`config.mk`:
```
export PLATFORM = asap7
export DESIGN_NAME = multicycle_ctrl_flat
export DESIGN_NICKNAME = d
export VERILOG_FILES = /design/src/rtl/riscv_ctrl_pkg.sv /design/src/rtl/multicycle_ctrl_if.sv /design/src/rtl/ctrl_decode.sv /design/src/rtl/multicycle_ctrl.sv /design/src/flat_wrapper.sv
export SDC_FILE = /design/constraint.sdc
export NUM_CORES = 1
export LEC_CHECK = 0
export BUFFER_PORTS_ARGS = -buffer_cell BUFx2_ASAP7_75t_R
export CORE_MARGIN = 1
export CORE_UTILIZATION = 35
export CORNER = WC
export CTS_CLUSTER_DIAMETER = 8
export DETAILED_ROUTE_END_ITERATION = 10
export GPL_ROUTABILITY_DRIVEN = 0
export PLACE_DENSITY = 0.62
export REMOVE_ABC_BUFFERS = 1
export SYNTH_ARGS = -nofsm -noshare
export SYNTH_HDL_FRONTEND = slang
export SYNTH_SLANG_ARGS = --single-unit
```
`constraint.sdc`:
```
# times in ps, capacitances in fF
create_clock -name clock -period 330 [get_ports clock]
set_input_delay 49.5 -clock clock [delete_from_list [all_inputs] [get_ports clock]]
set_output_delay 49.5 -clock clock [all_outputs]
set_load 5 [all_outputs]
```
`src/rtl/riscv_ctrl_pkg.sv`:
```
// Shared types and constants for the multi-cycle RISC-V control unit.
// Opcodes, FSM states, control-field encodings and the decoded control word.
package riscv_ctrl_pkg;

  localparam logic [6:0] RALU   = 7'b0110011;
  localparam logic [6:0] IALU   = 7'b0010011;
  localparam logic [6:0] ILOAD  = 7'b0000011;
  localparam logic [6:0] SSTORE = 7'b0100011;
  localparam logic [6:0] ULOAD  = 7'b0110111;
  localparam logic [6:0] UPC    = 7'b0010111;
  localparam logic [6:0] BRANCH = 7'b1100011;
  localparam logic [6:0] JAL    = 7'b1101111;
  localparam logic [6:0] JALR   = 7'b1100111;

  typedef enum logic [1:0] {
    S_IDLE,
    S_EXEC,
    S_MEM,
    S_WB
  } state_t;

  typedef enum logic [2:0] {
    IMM_NONE  = 3'b000,
    IMM_I     = 3'b001,
    IMM_SHAMT = 3'b010,
    IMM_S     = 3'b011,
    IMM_U     = 3'b100,
    IMM_B     = 3'b101,
    IMM_J     = 3'b110
  } imm_t;

  typedef enum logic [1:0] {
    WS_ALU = 2'b00,
    WS_RAM = 2'b01,
    WS_PC4 = 2'b10
  } wsel_t;

  typedef enum logic [1:0] {
    PC_4   = 2'b00,
    PC_REL = 2'b01,
    PC_REG = 2'b10
  } pcsel_t;

  typedef enum logic [3:0] {
    CL_ILL,
    CL_RALU,
    CL_IALU,
    CL_UPPER,
    CL_BRANCH,
    CL_JAL,
    CL_JALR,
    CL_LOAD,
    CL_STORE
  } cls_t;

  typedef struct packed {
    logic [3:0] aluop;
    imm_t       imm;
    cls_t       cls;
  } ctrl_t;

  function automatic int max2(input int a, input int b);
    return (a > b) ? a : b;
  endfunction

endpackage

```
`src/rtl/multicycle_ctrl_if.sv`:
```
// Fetch-side handshake plus the control strobes driven by the unit.
// master = fetch/datapath side, slave = control unit.
interface multicycle_ctrl_if;
  import riscv_ctrl_pkg::*;

  logic       instr_valid;
  logic       instr_ready;
  logic [6:0] opcode;
  logic [2:0] funct3;
  logic [6:0] funct7;
  logic       branch_taken;
  logic [3:0] AluOp;
  imm_t       imm;
  logic       regw;
  wsel_t      writesel;
  logic       ramR;
  logic       ramW;
  logic       incr;
  pcsel_t     pcsel;
  logic       illegal;

  modport master (
    output instr_valid, opcode, funct3,
    output funct7, branch_taken,
    input  instr_ready, AluOp, imm, regw,
    input  writesel, ramR, ramW, incr,
    input  pcsel, illegal
  );

  modport slave (
    input  instr_valid, opcode, funct3,
    input  funct7, branch_taken,
    output instr_ready, AluOp, imm, regw,
    output writesel, ramR, ramW, incr,
    output pcsel, illegal
  );

endinterface

```
`src/rtl/ctrl_decode.sv`:
```
// Combinational decode of latched opcode/funct fields into a control word.
// Strobe timing is left entirely to the FSM in multicycle_ctrl.
module ctrl_decode
  import riscv_ctrl_pkg::*;
(
  input  logic [6:0] opcode,
  input  logic [2:0] funct3,
  input  logic [6:0] funct7,
  output ctrl_t      ctrl
);

  logic unused_f7;
  logic shift;

  assign unused_f7 = ^{funct7[6], funct7[4:0]};
  assign shift = (funct3 == 3'b001) ||
                 (funct3 == 3'b101);

  always_comb begin
    ctrl.aluop = 4'b0000;
    ctrl.imm   = IMM_NONE;
    ctrl.cls   = CL_ILL;
    unique case (1'b1)
      (opcode == RALU): begin
        ctrl.aluop = {funct3, funct7[5]};
        ctrl.cls   = CL_RALU;
      end
      (opcode == IALU): begin
        ctrl.cls = CL_IALU;
        if (shift) begin
          ctrl.aluop = {funct3, funct7[5]};
          ctrl.imm   = IMM_SHAMT;
        end else begin
          ctrl.aluop = {funct3, 1'b0};
          ctrl.imm   = IMM_I;
        end
      end
      (opcode == ULOAD),
      (opcode == UPC): begin
        ctrl.imm = IMM_U;
        ctrl.cls = CL_UPPER;
      end
      (opcode == BRANCH): begin
        ctrl.aluop = {funct3, 1'b1};
        ctrl.imm   = IMM_B;
        ctrl.cls   = CL_BRANCH;
      end
      (opcode == JAL): begin
        ctrl.imm = IMM_J;
        ctrl.cls = CL_JAL;
      end
      (opcode == JALR): begin
        ctrl.imm = IMM_I;
        ctrl.cls = CL_JALR;
      end
      (opcode == ILOAD): begin
        ctrl.imm = IMM_I;
        ctrl.cls = CL_LOAD;
      end
      (opcode == SSTORE): begin
        ctrl.imm = IMM_S;
        ctrl.cls = CL_STORE;
      end
      default: ;
    endcase
  end

endmodule

```
`src/rtl/multicycle_ctrl.sv`:
```
// Multi-cycle control FSM: IDLE -> EXEC -> (MEM) -> (WB) -> IDLE.
// Accepts one instruction per handshake and sequences its strobes.
module multicycle_ctrl
  import riscv_ctrl_pkg::*;
#(
  parameter int LOAD_CYCLES  = 2,
  parameter int STORE_CYCLES = 1
) (
  input logic              clock,
  input logic              nreset,
  multicycle_ctrl_if.slave bus
);

  localparam int CW =
    $clog2(max2(LOAD_CYCLES, STORE_CYCLES) + 1);
  localparam logic [CW-1:0] LD_INIT =
    CW'((LOAD_CYCLES > 1) ? LOAD_CYCLES - 2 : 0);
  localparam logic [CW-1:0] ST_INIT =
    CW'((STORE_CYCLES > 1) ? STORE_CYCLES - 2 : 0);

  state_t        state_q, state_d;
  logic [CW-1:0] cnt_q, cnt_d;
  logic [6:0]    op_q;
  logic [2:0]    f3_q;
  logic [6:0]    f7_q;
  logic          take;
  logic          is_load;
  ctrl_t         ctrl;

  ctrl_decode u_dec (
    .opcode (op_q),
    .funct3 (f3_q),
    .funct7 (f7_q),
    .ctrl   (ctrl)
  );

  assign take    = (state_q == S_IDLE) &&
                   bus.instr_valid;
  assign is_load = (ctrl.cls == CL_LOAD);

  always_ff @(posedge clock or negedge nreset) begin
    if (!nreset) begin
      state_q <= S_IDLE;
      cnt_q   <= '0;
      op_q    <= '0;
      f3_q    <= '0;
      f7_q    <= '0;
    end else begin
      state_q <= state_d;
      cnt_q   <= cnt_d;
      if (take) begin
        op_q <= bus.opcode;
        f3_q <= bus.funct3;
        f7_q <= bus.funct7;
      end
    end
  end

  always_comb begin
    state_d         = state_q;
    cnt_d           = cnt_q;
    bus.instr_ready = 1'b0;
    bus.AluOp       = 4'b0000;
    bus.imm         = IMM_NONE;
    bus.regw        = 1'b0;
    bus.writesel    = WS_ALU;
    bus.ramR        = 1'b0;
    bus.ramW        = 1'b0;
    bus.incr        = 1'b0;
    bus.pcsel       = PC_4;
    bus.illegal     = 1'b0;
    unique case (state_q)
      S_IDLE: begin
        bus.instr_ready = 1'b1;
        if (bus.instr_valid) state_d = S_EXEC;
      end
      S_EXEC: begin
        bus.AluOp = ctrl.aluop;
        bus.imm   = ctrl.imm;
        state_d   = S_IDLE;
        unique case (ctrl.cls)
          CL_RALU, CL_IALU, CL_UPPER: begin
            bus.regw = 1'b1;
            bus.incr = 1'b1;
          end
          CL_BRANCH: begin
            bus.incr  = 1'b1;
            bus.pcsel = bus.branch_taken ?
                        PC_REL : PC_4;
          end
          CL_JAL: begin
            bus.regw     = 1'b1;
            bus.writesel = WS_PC4;
            bus.pcsel    = PC_REL;
            bus.incr     = 1'b1;
          end
          CL_JALR: begin
            bus.regw     = 1'b1;
            bus.writesel = WS_PC4;
            bus.pcsel    = PC_REG;
            bus.incr     = 1'b1;
          end
          CL_LOAD: begin
            bus.ramR = 1'b1;
            if (LOAD_CYCLES == 1) begin
              state_d = S_WB;
            end else begin
              cnt_d   = LD_INIT;
              state_d = S_MEM;
            end
          end
          CL_STORE: begin
            bus.ramW = 1'b1;
            if (STORE_CYCLES == 1) begin
              bus.incr = 1'b1;
            end else begin
              cnt_d   = ST_INIT;
              state_d = S_MEM;
            end
          end
          default: begin
            bus.illegal = 1'b1;
            bus.incr    = 1'b1;
          end
        endcase
      end
      S_MEM: begin
        bus.AluOp = ctrl.aluop;
        bus.imm   = ctrl.imm;
        bus.ramR  = is_load;
        bus.ramW  = !is_load;
        // counter holds the remaining MEM cycles after this one
        if (cnt_q == '0) begin
          if (is_load) begin
            state_d = S_WB;
          end else begin
            bus.incr = 1'b1;
            state_d  = S_IDLE;
          end
        end else begin
          cnt_d = cnt_q - CW'(1);
        end
      end
      S_WB: begin
        bus.regw     = 1'b1;
        bus.writesel = WS_RAM;
        bus.incr     = 1'b1;
        state_d      = S_IDLE;
      end
      default: state_d = S_IDLE;
    endcase
  end

endmodule

```
`src/flat_wrapper.sv`:
```
// flat-port wrapper written by rule: the top's interface ports become plain ports
module multicycle_ctrl_flat import riscv_ctrl_pkg::*;
#(
  parameter int LOAD_CYCLES  = 2,
  parameter int STORE_CYCLES = 1
)
  (clock, nreset, bus_instr_valid, bus_opcode, bus_funct3, bus_funct7, bus_branch_taken, bus_instr_ready, bus_AluOp, bus_imm, bus_regw, bus_writesel, bus_ramR, bus_ramW, bus_incr, bus_pcsel, bus_illegal);
  multicycle_ctrl_if bus_i ();
  input logic clock;
  input logic nreset;
  input wire logic [$bits(bus_i.instr_valid)-1:0] bus_instr_valid;
  input wire logic [$bits(bus_i.opcode)-1:0] bus_opcode;
  input wire logic [$bits(bus_i.funct3)-1:0] bus_funct3;
  input wire logic [$bits(bus_i.funct7)-1:0] bus_funct7;
  input wire logic [$bits(bus_i.branch_taken)-1:0] bus_branch_taken;
  output wire logic [$bits(bus_i.instr_ready)-1:0] bus_instr_ready;
  output wire logic [$bits(bus_i.AluOp)-1:0] bus_AluOp;
  output wire logic [$bits(bus_i.imm)-1:0] bus_imm;
  output wire logic [$bits(bus_i.regw)-1:0] bus_regw;
  output wire logic [$bits(bus_i.writesel)-1:0] bus_writesel;
  output wire logic [$bits(bus_i.ramR)-1:0] bus_ramR;
  output wire logic [$bits(bus_i.ramW)-1:0] bus_ramW;
  output wire logic [$bits(bus_i.incr)-1:0] bus_incr;
  output wire logic [$bits(bus_i.pcsel)-1:0] bus_pcsel;
  output wire logic [$bits(bus_i.illegal)-1:0] bus_illegal;
  assign bus_i.instr_valid = bus_instr_valid;
  assign bus_i.opcode = bus_opcode;
  assign bus_i.funct3 = bus_funct3;
  assign bus_i.funct7 = bus_funct7;
  assign bus_i.branch_taken = bus_branch_taken;
  assign bus_instr_ready = bus_i.instr_ready;
  assign bus_AluOp = bus_i.AluOp;
  assign bus_imm = bus_i.imm;
  assign bus_regw = bus_i.regw;
  assign bus_writesel = bus_i.writesel;
  assign bus_ramR = bus_i.ramR;
  assign bus_ramW = bus_i.ramW;
  assign bus_incr = bus_i.incr;
  assign bus_pcsel = bus_i.pcsel;
  assign bus_illegal = bus_i.illegal;
  multicycle_ctrl #(.LOAD_CYCLES(LOAD_CYCLES), .STORE_CYCLES(STORE_CYCLES)) u_core (.clock(clock), .nreset(nreset), .bus(bus_i));
endmodule
```
After elaboration in Yosys (flattened, before gate mapping)
Cells that the tools add are included.
{"block": "totals", "register_bits": 20, "out_inout_bits": 17, "input_bits": 21}
{"block": "classes", "n_addsub": 1, "n_mux": 31, "n_eq_ne": 26, "reduce_logical": 14}
{"op": "$pmux 4 s8", "count": 1}
{"op": "$eq 7x6->1 const B", "count": 3}
{"op": "$eq 7x7->1 const B", "count": 3}
{"op": "$pmux 3 s6", "count": 1}
{"op": "$eq 4x3->1 const B", "count": 4}
{"op": "$mux 2", "count": 8}
{"op": "$eq 7x5->1 const B", "count": 2}
{"op": "$pmux 4 s3", "count": 1}
{"op": "$mux 1", "count": 9}
{"op": "$eq 4x2->1 const B", "count": 2}
{"op": "$mux 4", "count": 2}
{"op": "$pmux 2 s2", "count": 2}
{"op": "$pmux 2 s4", "count": 1}
{"op": "$reduce_or 2->1", "count": 4}
{"op": "$reduce_or 8->1", "count": 1}
{"op": "$eq 7x2->1 const B", "count": 1}
{"op": "$pmux 1 s2", "count": 3}
{"op": "$pmux 2 s3", "count": 1}
{"op": "$reduce_or 5->1", "count": 1}
{"op": "$eq 2x2->1 const B", "count": 2}
{"op": "$eq 4x1->1 const B", "count": 1}
{"op": "$eq 4x4->1 const B", "count": 1}
{"op": "$logic_not 2->1", "count": 2}
{"op": "$ne 2x1->1 const B", "count": 2}
{"op": "13 further kinds", "count": 14}

Longest topological paths before layout
Gate-level depths: netlist of run 1.
{"block": "depth", "ltp_word": 7, "ltp_mapped": 5, "mapped_depth_nobuf": 4}

Cells and area by module
Synthesis of run 1 repeated with hierarchy kept, for this count alone.
{"block": "unflattened", "hier_cells": 172, "hier_area_um2": 21.666}
{"module": "multicycle_ctrl", "cells_each": 134, "instances": 1, "area_per_inst_um2": 18.123}
{"module": "ctrl_decode", "cells_each": 38, "instances": 1, "area_per_inst_um2": 3.543}

Least setup slack after synthesis of run 1
Ideal clock, no wire load.
{"block": "synth_timing", "kind": "reg2out", "start": "reg u_core.op_q[5]", "end": "out bus_regw", "n_path_buf": 0, "stages_incl_launch_ff": 5, "setup_slack_ps": -65.9, "t_arrival_ps": 346.4, "cell_sequence": "DFFASRHQNx1 > INVx1 > AND3x2 > AND4x2 > AO21x2"}
{"block": "synth_via", "elab_chain_len": 7, "word_cells_on_any_way": 19, "classes_between": "14 x eq/ne; 3 x mux; 2 x reduce/logical"}
{"element": "start: declaration", "line": "multicycle_ctrl.sv:23", "text": "logic [6:0] op_q;"}
{"element": "start signal: assignment", "line": "multicycle_ctrl.sv:52", "text": "op_q <= bus.opcode;"}
{"element": "$eq 7x6->1 or $eq 7x5->1 (tied branches)", "line": "ctrl_decode.sv:38, ctrl_decode.sv:39"}
{"element": "$reduce_or 2->1", "line": "ctrl_decode.sv:23", "text": "unique case (1'b1)"}
{"element": "$pmux 4 s8 *", "line": "ctrl_decode.sv:23"}
{"element": "$eq 4x1->1, or another cell as far along", "line": "multicycle_ctrl.sv:81", "text": "unique case (ctrl.cls)"}
{"element": "$reduce_or 5->1 (no line) *"}
{"element": "$mux 1 *", "line": "multicycle_ctrl.sv:81"}
{"element": "$pmux 1 s2 *", "line": "multicycle_ctrl.sv:72", "text": "unique case (state_q)"}
{"element": "end: declaration", "line": "flat_wrapper.sv:19", "text": "output wire logic [$bits(bus_i.regw)-1:0] bus_regw;"}
Every way passes the cells marked *; elsewhere a longest branch is shown, timed or not.

Worst setup path in the final report of run 1
{"block": "layout_timing", "start": "reg u_core.op_q[0]", "end": "out bus_incr"}
{"block": "layout_via", "elab_chain_len": 7, "word_cells_on_any_way": 15, "classes_between": "10 x eq/ne; 4 x mux; 1 x reduce/logical"}
{"element": "$eq 7x6->1 or $eq 7x5->1 (tied branches)", "line": "ctrl_decode.sv:38, ctrl_decode.sv:39"}
{"element": "$reduce_or 2->1", "line": "ctrl_decode.sv:23"}
{"element": "$pmux 4 s8 *", "line": "ctrl_decode.sv:23"}
{"element": "$eq 4x3->1 *", "line": "multicycle_ctrl.sv:39, multicycle_ctrl.sv:81"}
{"element": "$mux 1 *", "line": "multicycle_ctrl.sv:81, multicycle_ctrl.sv:134"}
{"element": "$mux 1", "line": "multicycle_ctrl.sv:133", "text": "if (cnt_q == '0) begin"}
{"element": "$pmux 1 s3 *", "line": "multicycle_ctrl.sv:72"}
{"element": "end: declaration", "line": "flat_wrapper.sv:23", "text": "output wire logic [$bits(bus_i.incr)-1:0] bus_incr;"}
Marks and branches as above.

==> results.json, run 1 <==
{
  "status": "finished, violations left",
  "violations": "negative setup slack",
  "r2r_start": "u_core.state_q[1]$_DFFE_PN0P_",
  "clock_latency_ps": 62,
  "grt_pass1_wl_um": 591,
  "multi_input_area_um2": 9.142,
  "yosys-top-cells-area": "DFFASRHQNx1, NOR2x1, AO21x1",
  "tritoncts": "built",
  "synthTopCellsByCount": "NOR2x1, DFFASRHQNx1, AO21x1",
  "yosysTopAreaCellShare_pct": 37.94,
  "drive_gt1_share_pct": 57.14,
  "syn2layout_area_growth_pct": 69.17,
  "setup_viol": 26,
  "fin_nets": 225,
  "ys_types": 28,
  "finClkSkew_ps": 4.646,
  "h-tree-depth": 1,
  "async_flop_share_pct": 100.0,
  "arrival_ps": 392,
  "wirelength_um": 361,
  "endpoint_kind": "output pin",
  "power.switching_mw": 0.04384,
  "crit_path_start_kind": "flop",
  "pwr_density_cell_nw_per_um2": 4815,
  "yosys_warnings": 1,
  "setup_ws_ps": -111.0,
  "holdCritPathClass": "in2async",
  "die_h_um": 8.543,
  "fin_area_um2": 25.35,
  "fillers": 204,
  "vias": 1359,
  "drtIter0Drc": 14,
  "yosysSeqAreaShare_pct": 37.94,
  "critPathKind": "reg2out",
  "portBuffers": 31,
  "rows": 23,
  "clk_path_buf_depth": 2,
  "reg2reg_to": "u_core.state_q[0]$_DFFE_PN0P_",
  "crit_required_ps": 281,
  "hpwl_um": 262.1,
  "leakagePower_nw": 395.0,
  "drc_errors": 0,
  "initial_utilization_pct": 37.25,
  "die_x_um": 8.543,
  "worst_r2r_path_depth": 7,
  "grt_use_total_pct": 6.614,
  "avgSynthCellArea_um2": 0.1315,
  "synth.most_common_cell": "NOR2x1",
  "grt_max_degree": 16,
  "fin_util_pct": 63.01,
  "ioPinCount": 38,
  "antenna_cells": 0,
  "coreArea_um2": 40.24,
  "max_clock_freq_mhz": 2268,
  "tightest_slew_ps": 103.3,
  "hold_viol": 0,
  "grt_pass1_vias": 1366,
  "cts_made_buffers": 3,
  "vias_per_cell": 5.458,
  "synth_top_flop_cell": "DFFASRHQNx1",
  "p_comb_share_pct": 46.7,
  "p_clk_share_pct": 18.3,
  "seq_area_um2": 5.686,
  "max_slew_margin_pct": 67.72,
  "rsz0062_at_grt": "yes",
  "place_worst_setup_slack_ps": -44.45,
  "cts.sinks": 15,
  "cts-root-buf": "BUFx2",
  "dieArea_um2": 72.98,
  "syn_inst": 114,
  "p_seq_share_pct": 35.0,
  "netSwitchingFraction_pct": 35.91,
  "clk_pin_slew_ps": 40,
  "peakVddDrop_uv": 1995,
  "min_period_ps": 441.0,
  "final_max_slew_viol_count": 0,
  "grt_overflow": 0,
  "ys_ff_latch": 15,
  "wl_per_cell_um": 1.450,
  "final_antenna_net_count": 0,
  "intPower_mw": 0.07784,
  "critical_path_peak_fanout": 8,
  "drt_first_pass_iters": 3,
  "fin_crit_sh_pct": 133.6,
  "drv_cap": 0,
  "yosysTopAreaCell": "DFFASRHQNx1",
  "synth_area_um2": 14.99,
  "r2r_slack_ps": -11,
  "placed_area_um2": 21.07
}
-- per-stage QoR --
step | setup TNS [ps] | hold WS, ps | instances | power [mW]
floorplan | -1207 | 21.25 | 121 | 0.06955
global placement | -483.4 | 67.79 | 230 | 0.08811
detailed placement | -531.4 | 68.88 | 230 | 0.08858
CTS | -1741 | 9.196 | 246 | 0.1193
global route | -1892 | 5.545 | 249 | 0.1271
finish | -1537 | 10.62 | 249 | 0.1221
-- logic make-up (layout without fill, tap and decap cells) --
family                    count (synthesis)  in the layout  share of synthesized area [%]
AOI/OAI and AO/OA                        33             33                          22.57
xor gates and xnor gates                  1              1                          1.167
buffers and inverters                    15             90                          7.296
DFF                                      15             15                          37.94
other                                     1             15                         0.2918
and+or+nand+nor                          49             49                          30.74
-- registers in the layout, summed over array words and instances (netlist names) --
name	cells
u_core.cnt_q	2
u_core.f3_q	3
u_core.f7_q	1
u_core.op_q	7
u_core.state_q	2
-- how the worst max path moves through the flow --
stage                                  startpoint     endpoint  slack (ps)
finish                 u_core.op_q[0]$_DFFE_PN0P_     bus_incr        -111
global route           u_core.op_q[0]$_DFFE_PN0P_   bus_imm[1]        -127
CTS                    u_core.op_q[0]$_DFFE_PN0P_  bus_illegal        -114
detailed placement     u_core.op_q[6]$_DFFE_PN0P_     bus_regw         -44
global placement       u_core.op_q[1]$_DFFE_PN0P_     bus_regw         -40
floorplan           u_core.state_q[1]$_DFFE_PN0P_   bus_imm[0]         -67
-- repair_timing --
action,CTS,global route
gates cloned,2,1
hold buffers,1,0
gates resized for setup,69,16
endpoints found under the hold margin,15,0
setup endpoints to repair,19,32
setup buffers,9,3
pin swaps,13,12
-- power by group through the flow --
stage	clock network [mW]	logic (mW)	registers [mW]
floorplan	0	0.0244	0.0451
global placement	0	0.0449	0.0432
detailed placement	0	0.0452	0.0434
CTS	0.0228	0.0538	0.0427
global route	0.0245	0.0595	0.0431
finish	0.0223	0.0571	0.0427
-- worst max-delay path, cell delays in order, from the launching register on --
cell and delay [ps]:
DFFASRHQNx1 114, NOR2x2 44, AND4x2 65, NAND2x1 21
AO32x1 46, BUFx3 37
-- layer usage --
| metal | wire (µm) | up-vias | global-route usage (%) |
|---|---|---|---|
| M1 | - | 553 | - |
| M5 | 18 | 0 | 2.790 |
| M2 | 132 | 723 | 14.01 |
| M3 | 168 | 68 | 12.91 |
| M7 | 0 | - | 0 |
| M6 | 0 | 0 | 0 |
| M4 | 41 | 15 | 2.778 |
-- final cells by class --
class	count	share of cell area, %
clock buffer	4	1.150
tap	46	5.290
inverter	8	1.668
multi-input combinational	83	36.06
sequential	15	22.43
timing repair buffer	78	30.82
tie	15	2.588
-- cells in the final DEF (no fill, tap or decap), drive strengths merged, types with 2 or more instances in the layout --
master and count:
BUF 82, NOR2 19, DFFASRHQN 15, TIEHI 15
AO21 15, AND2 10, INV 8, AND3 8
OA21 7, NAND2 4, AOI21 3, AO32 3
AND4 3, OAI21 2, AND5 2
Note: power is estimated with default switching activity, not from simulation.
==> run 2: changes to the inputs <==
--- a/config.mk
+++ b/config.mk
@@ -12,7 +12,8 @@
 export CTS_CLUSTER_DIAMETER = 8
 export DETAILED_ROUTE_END_ITERATION = 10
 export GPL_ROUTABILITY_DRIVEN = 0
-export PLACE_DENSITY = 0.62
+export GPL_TIMING_DRIVEN = 0
+export PLACE_DENSITY = 0.6
 export REMOVE_ABC_BUFFERS = 1
 export SYNTH_ARGS = -nofsm -noshare
 export SYNTH_HDL_FRONTEND = slang
==> run 2 against run 1 <==
Net effect: hold slack got worse by 1.1 ps; first-iteration DRC count increased by 14%; routed wire length decreased by 13%; non-clock buffer count decreased by 26; the run still ends with negative setup slack unresolved; final area decreased by 14%; clock skew increased by 1.0 ps; cell count decreased by 10%; via count decreased by 11%; global-route usage decreased by 0.85 points.
==> results.json, run 2 (synthesized netlist as in run 1, its figures left out) <==
{
  "wl_per_cell_um": 1.408,
  "grt_pass1_vias": 1254,
  "ioPinCount": 38,
  "cts.sinks": 15,
  "largest_reg_flops": 7,
  "max_clock_freq_mhz": 2262,
  "coreArea_um2": 40.24,
  "crit_path_start_kind": "flop",
  "min_period_ps": 442.1,
  "fin_crit_sh_pct": 134.0,
  "tns_ps": -1517,
  "fillers": 223,
  "final_cell_mix": "BUFx2, NOR2x1, BUFx3, DFFASRHQNx1, TIEHIx1",
  "final_common_cell": "BUFx2",
  "drtIter0Drc": 16,
  "final_antenna_net_count": 0,
  "critPathKind": "reg2out",
  "top_regs": "u_core.op_q x7, u_core.f3_q x3",
  "place_worst_setup_slack_ps": -116.3,
  "violations": "negative setup slack",
  "dieArea_um2": 72.98,
  "grt_use_total_pct": 5.764,
  "finClkSkew_ps": 5.691,
  "grt_pass1_wl_um": 524,
  "h-tree-depth": 1,
  "clk_pin_slew_ps": 42,
  "tightest_slew_ps": 106.7,
  "hold_viol": 0,
  "drc_errors": 0,
  "grt_overflow": 0,
  "vias": 1212,
  "tritoncts": "built",
  "pwr_density_cell_nw_per_um2": 5049,
  "clk_path_buf_depth": 2,
  "multi_input_area_um2": 8.631,
  "crit_end": "bus_imm[0]",
  "top_register": "u_core.op_q",
  "rows": 23,
  "portBuffers": 31,
  "endpoint_kind": "output pin",
  "grt_max_degree": 24,
  "fin_util_pct": 54.42,
  "peakVddDrop_uv": 1776,
  "critical_path_peak_fanout": 7,
  "hpwl_um": 231.1,
  "max_slew_margin_pct": 66.66,
  "drive_gt1_share_pct": 48.02,
  "final_max_slew_viol_count": 0,
  "timing.hold.ws_ps": 9.469,
  "die_x_um": 8.543,
  "clock_latency_ps": 63,
  "r2r_start": "u_core.op_q[0]$_DFFE_PN0P_",
  "placed_area_um2": 18.46,
  "leakagePower_nw": 307.2,
  "setup_viol": 19,
  "antenna_cells": 0,
  "arrival_ps": 393,
  "reg2reg_to": "u_core.state_q[0]$_DFFE_PN0P_",
  "cts_made_buffers": 3,
  "initial_utilization_pct": 37.25,
  "vias_per_cell": 5.435,
  "wirelength_um": 314,
  "worst_r2r_path_depth": 5,
  "drv_cap": 0,
  "total_power_mw": 0.1106,
  "final_cells": 223,
  "status": "finished, violations left",
  "fin_area_um2": 21.90,
  "seq_area_um2": 5.686,
  "cts-root-buf": "BUFx2",
  "die_h_um": 8.543,
  "dp_cells": 198,
  "syn2layout_area_growth_pct": 46.11,
  "r2r_slack_ps": -0.9,
  "fin_nets": 199,
  "rsz0062_at_grt": "yes",
  "crit_required_ps": 281,
  "setup_ws_ps": -112.1,
  "cp-startpoint": "u_core.op_q[0]$_DFFE_PN0P_",
  "holdCritPathClass": "in2reg",
  "drt_first_pass_iters": 2
}
==> run 2: layer usage <==
layer	up-vias	track usage, %	wire length (µm)
M6	0	0	0
M1	502	-	-
M7	-	0	0
M4	14	2.187	30
M2	642	12.41	120
M5	0	2.728	19
M3	54	11.03	145
==> run 2: worst min-delay path by stage <==
| stage | start | end | slack [ps] | cells after the start |
|---|---|---|---|---|
| after floorplan | nreset | u_core.cnt_q[0]$_DFFE_PN0P_ | 21 | 0 |
| after global placement | nreset | u_core.f3_q[2]$_DFFE_PN0P_ | 68 | 1 |
| after detailed placement | nreset | u_core.op_q[5]$_DFFE_PN0P_ | 68 | 1 |
| after CTS | bus_funct3[2] | u_core.f3_q[2]$_DFFE_PN0P_ | 10 | 2 |
| after global routing | bus_opcode[1] | u_core.op_q[1]$_DFFE_PN0P_ | 8 | 2 |
| final | bus_opcode[6] | u_core.op_q[6]$_DFFE_PN0P_ | 9 | 2 |
==> run 2: timing repair <==
| action | in CTS | in global routing |
|---|---|---|
| gates cloned | 0 | 0 |
| setup endpoints to repair | 29 | 19 |
| setup buffers | 20 | 0 |
| pin swaps | 11 | 3 |
| hold buffers | 1 | 0 |
| gates resized for setup | 49 | 6 |
| endpoints found under the hold margin | 15 | 0 |
==> run 2: critical path: stages (launching register included) <==
cell and delay, ps:
DFFASRHQNx1 115, NOR2x2 39, BUFx6f 35, AND3x1 39
AO21x1 38, AO21x2 35, BUFx6f 28
==> run 2: final cells by class <==
| class | count | share of cell area, % |
|---|---|---|
| multi-input cells | 83 | 39.41 |
| flip-flops and latches | 15 | 25.97 |
| repair buffers | 52 | 22.50 |
| well taps | 46 | 6.125 |
| tie cells | 15 | 2.996 |
| inverters | 8 | 1.664 |
| clock buffers | 4 | 1.332 |
==> run 2: report_power, final <==
group / internal [mW] / switching, mW / total, mW
Combinational: 0.0222 / 0.0226 / 0.0451
Sequential: 0.0379 / 0.00488 / 0.0429
Clock: 0.00958 / 0.0130 / 0.0226
==> run 3: changes to the inputs <==
--- a/config.mk
+++ b/config.mk
@@ -6,15 +6,16 @@
 export NUM_CORES = 1
 export LEC_CHECK = 0
 export BUFFER_PORTS_ARGS = -buffer_cell BUFx2_ASAP7_75t_R
-export CORE_MARGIN = 1
+export CELL_PAD_IN_SITES_DETAIL_PLACEMENT = 0
+export CELL_PAD_IN_SITES_GLOBAL_PLACEMENT = 1
+export CORE_MARGIN = 2
 export CORE_UTILIZATION = 35
 export CORNER = WC
 export CTS_CLUSTER_DIAMETER = 8
 export DETAILED_ROUTE_END_ITERATION = 10
 export GPL_ROUTABILITY_DRIVEN = 0
 export GPL_TIMING_DRIVEN = 0
-export PLACE_DENSITY = 0.6
-export REMOVE_ABC_BUFFERS = 1
+export PLACE_DENSITY = 0.74
 export SYNTH_ARGS = -nofsm -noshare
 export SYNTH_HDL_FRONTEND = slang
 export SYNTH_SLANG_ARGS = --single-unit
==> run 3 against run 2 <==
Net effect: the flow still finishes with violations (negative setup slack); cell count grew 8.5%; clock power is 2% lower; sequential share of layout area down 3.7 points; maximum frequency fell by 2.1%; hold slack improved by 0.93 ps; flip-flop and latch count unchanged; non-clock buffer count increased by 19; via count up 9.9%; die area grew 52%; register-to-register slack worse by 9.6 ps; first-iteration DRC count rose by 56%; clock skew shrank 1.0 ps; critical path type unchanged; largest power group unchanged.
==> results.json, run 3 (synthesized netlist as in run 1, its figures left out) <==
{
  "hpwl_um": 278.7,
  "antenna_cells": 0,
  "multi_input_area_um2": 9.375,
  "coreArea_um2": 40.24,
  "holdCritPathClass": "in2reg",
  "endpoint_kind": "output pin",
  "drt_first_pass_iters": 3,
  "die_x_um": 10.54,
  "setup_ws_ps": -121.6,
  "wl_per_cell_um": 1.640,
  "grt_use_m3_pct": 8.069,
  "portBuffers": 31,
  "ioPinCount": 38,
  "dp_cells": 205,
  "vias_per_cell": 5.504,
  "timing.hold.ws_ps": 10.39,
  "crit_path_start_kind": "flop",
  "rows": 23,
  "use_m2_pct": 9.036,
  "grt_max_degree": 16,
  "crit_path_cell_trace": "BUFx6f, XOR2x1, AND3x2, AO32x1, AO21x2, BUFx6f",
  "fillers": 228,
  "top_regs": "u_core.op_q x7, u_core.f3_q x3",
  "r2r_slack_ps": -11,
  "status": "finished, violations left",
  "critical_path_peak_fanout": 4,
  "setup_viol": 29,
  "total_power_mw": 0.1246,
  "largest_reg_flops": 7,
  "critPathKind": "reg2out",
  "initial_utilization_pct": 37.25,
  "grt_use_total_pct": 4.187,
  "drc_errors": 0,
  "final_max_slew_viol_count": 0,
  "arrival_ps": 402,
  "drtIter0Drc": 25,
  "fin_crit_sh_pct": 136.8,
  "drive_gt1_share_pct": 61.73,
  "wirelength_um": 397,
  "place_worst_setup_slack_ps": -83.34,
  "cts.sinks": 15,
  "leakagePower_nw": 398.3,
  "use_m4_pct": 1.920,
  "top_usage_layer": "M2",
  "hold_viol": 0,
  "pwr_density_cell_nw_per_um2": 4871,
  "clock_latency_ps": 62,
  "cts-root-buf": "BUFx2",
  "peakVddDrop_uv": 1842,
  "crit_required_ps": 281,
  "max_slew_margin_pct": 67.88,
  "clk_pin_slew_ps": 39,
  "rsz0062_at_grt": "yes",
  "finClkSkew_ps": 4.662,
  "cts_made_buffers": 3,
  "seq_area_um2": 5.686,
  "final_cells": 242,
  "tightest_slew_ps": 102.8,
  "slowest_stage": "DFFASRHQNx1",
  "max_clock_freq_mhz": 2214,
  "min_period_ps": 451.6,
  "fin_nets": 218,
  "final_common_cell": "BUFx2",
  "grt_overflow": 0,
  "clk_path_buf_depth": 2,
  "die_h_um": 10.54,
  "crit_top_cell": "BUFx6f",
  "syn2layout_area_growth_pct": 70.72,
  "grt_pass1_wl_um": 605,
  "final_antenna_net_count": 0,
  "drv_cap": 0,
  "violations": "negative setup slack",
  "max_stage_delay_ps": 100,
  "tritoncts": "built",
  "top_register": "u_core.op_q",
  "vias": 1332,
  "h-tree-depth": 1,
  "final_cell_mix": "BUFx2, BUFx6f, DFFASRHQNx1, TIEHIx1, BUFx3",
  "dieArea_um2": 111.2,
  "grt_pass1_vias": 1218
}
run 3: changes by cell type in the layout (fill, tap and decap cells not counted), sizes merged:
cell,delta
BUF,+19
run 3: per-stage QoR:
step	util [%]	instance area, µm²	TNS (ps)
after floorplan	-	16.13	-242.8
after global routing	63.59	25.59	-2081
after CTS	58.91	23.71	-1739
after detailed placement	49.02	19.73	-874.8
after global placement	49.02	19.73	-855.3
final	63.59	25.59	-1766
run 3: final cells by class:
class | count | share of cell area (%)
plain buffers | 4 | 2.450
clock buffers | 4 | 1.140
inverters | 8 | 1.595
multi-input cells | 83 | 36.64
flip-flops and latches | 15 | 22.22
well taps | 46 | 5.242
tie cells | 15 | 2.564
repair buffers | 67 | 28.15
run 3: power breakdown:
part	switching, mW	internal (mW)	total [mW]	leakage [nW]
Combinational	0.0279	0.0309	0.0591	361
Clock	0.0125	0.00957	0.0221	3.77
Sequential	0.00548	0.0380	0.0435	33.3
run 3: metal layers:
metal | wire, µm | vias up
M5 | 13 | 0
M2 | 156 | 704
M3 | 192 | 73
M6 | 0 | 0
M4 | 34 | 16
M1 | - | 539
M7 | 0 | -
run 3: final timing paths:
path / start / to / cells past startpoint
max in group asynchronous: nreset / u_core.op_q[0]$_DFFE_PN0P_ / 2
hold / removal: bus_opcode[4] / u_core.op_q[4]$_DFFE_PN0P_ / 2
setup reg to reg: u_core.state_q[1]$_DFFE_PN0P_ / u_core.f3_q[1]$_DFFE_PN0P_ / 7
setup / recovery: u_core.state_q[0]$_DFFE_PN0P_ / bus_imm[0] / 6
hold reg to reg: u_core.f3_q[0]$_DFFE_PN0P_ / u_core.f3_q[0]$_DFFE_PN0P_ / 2
min in group asynchronous: nreset / u_core.cnt_q[1]$_DFFE_PN0P_ / 2
run 3: worst max-delay path, delay by kind of cell, from the launching register on:
family | cells | cell delay (ps)
buf+inv | 2 | 67
xor+xnor | 1 | 46
simple gates | 1 | 39
compound gates | 2 | 87
flops | 1 | 100
run 3: what timing repair did:
action	in CTS	in global routing
gates resized for setup	62	35
gates cloned	0	2
hold endpoints to repair	15	0
hold buffers	1	0
endpoints found under the setup margin	15	28
pin swaps	11	13
setup buffers	26	8
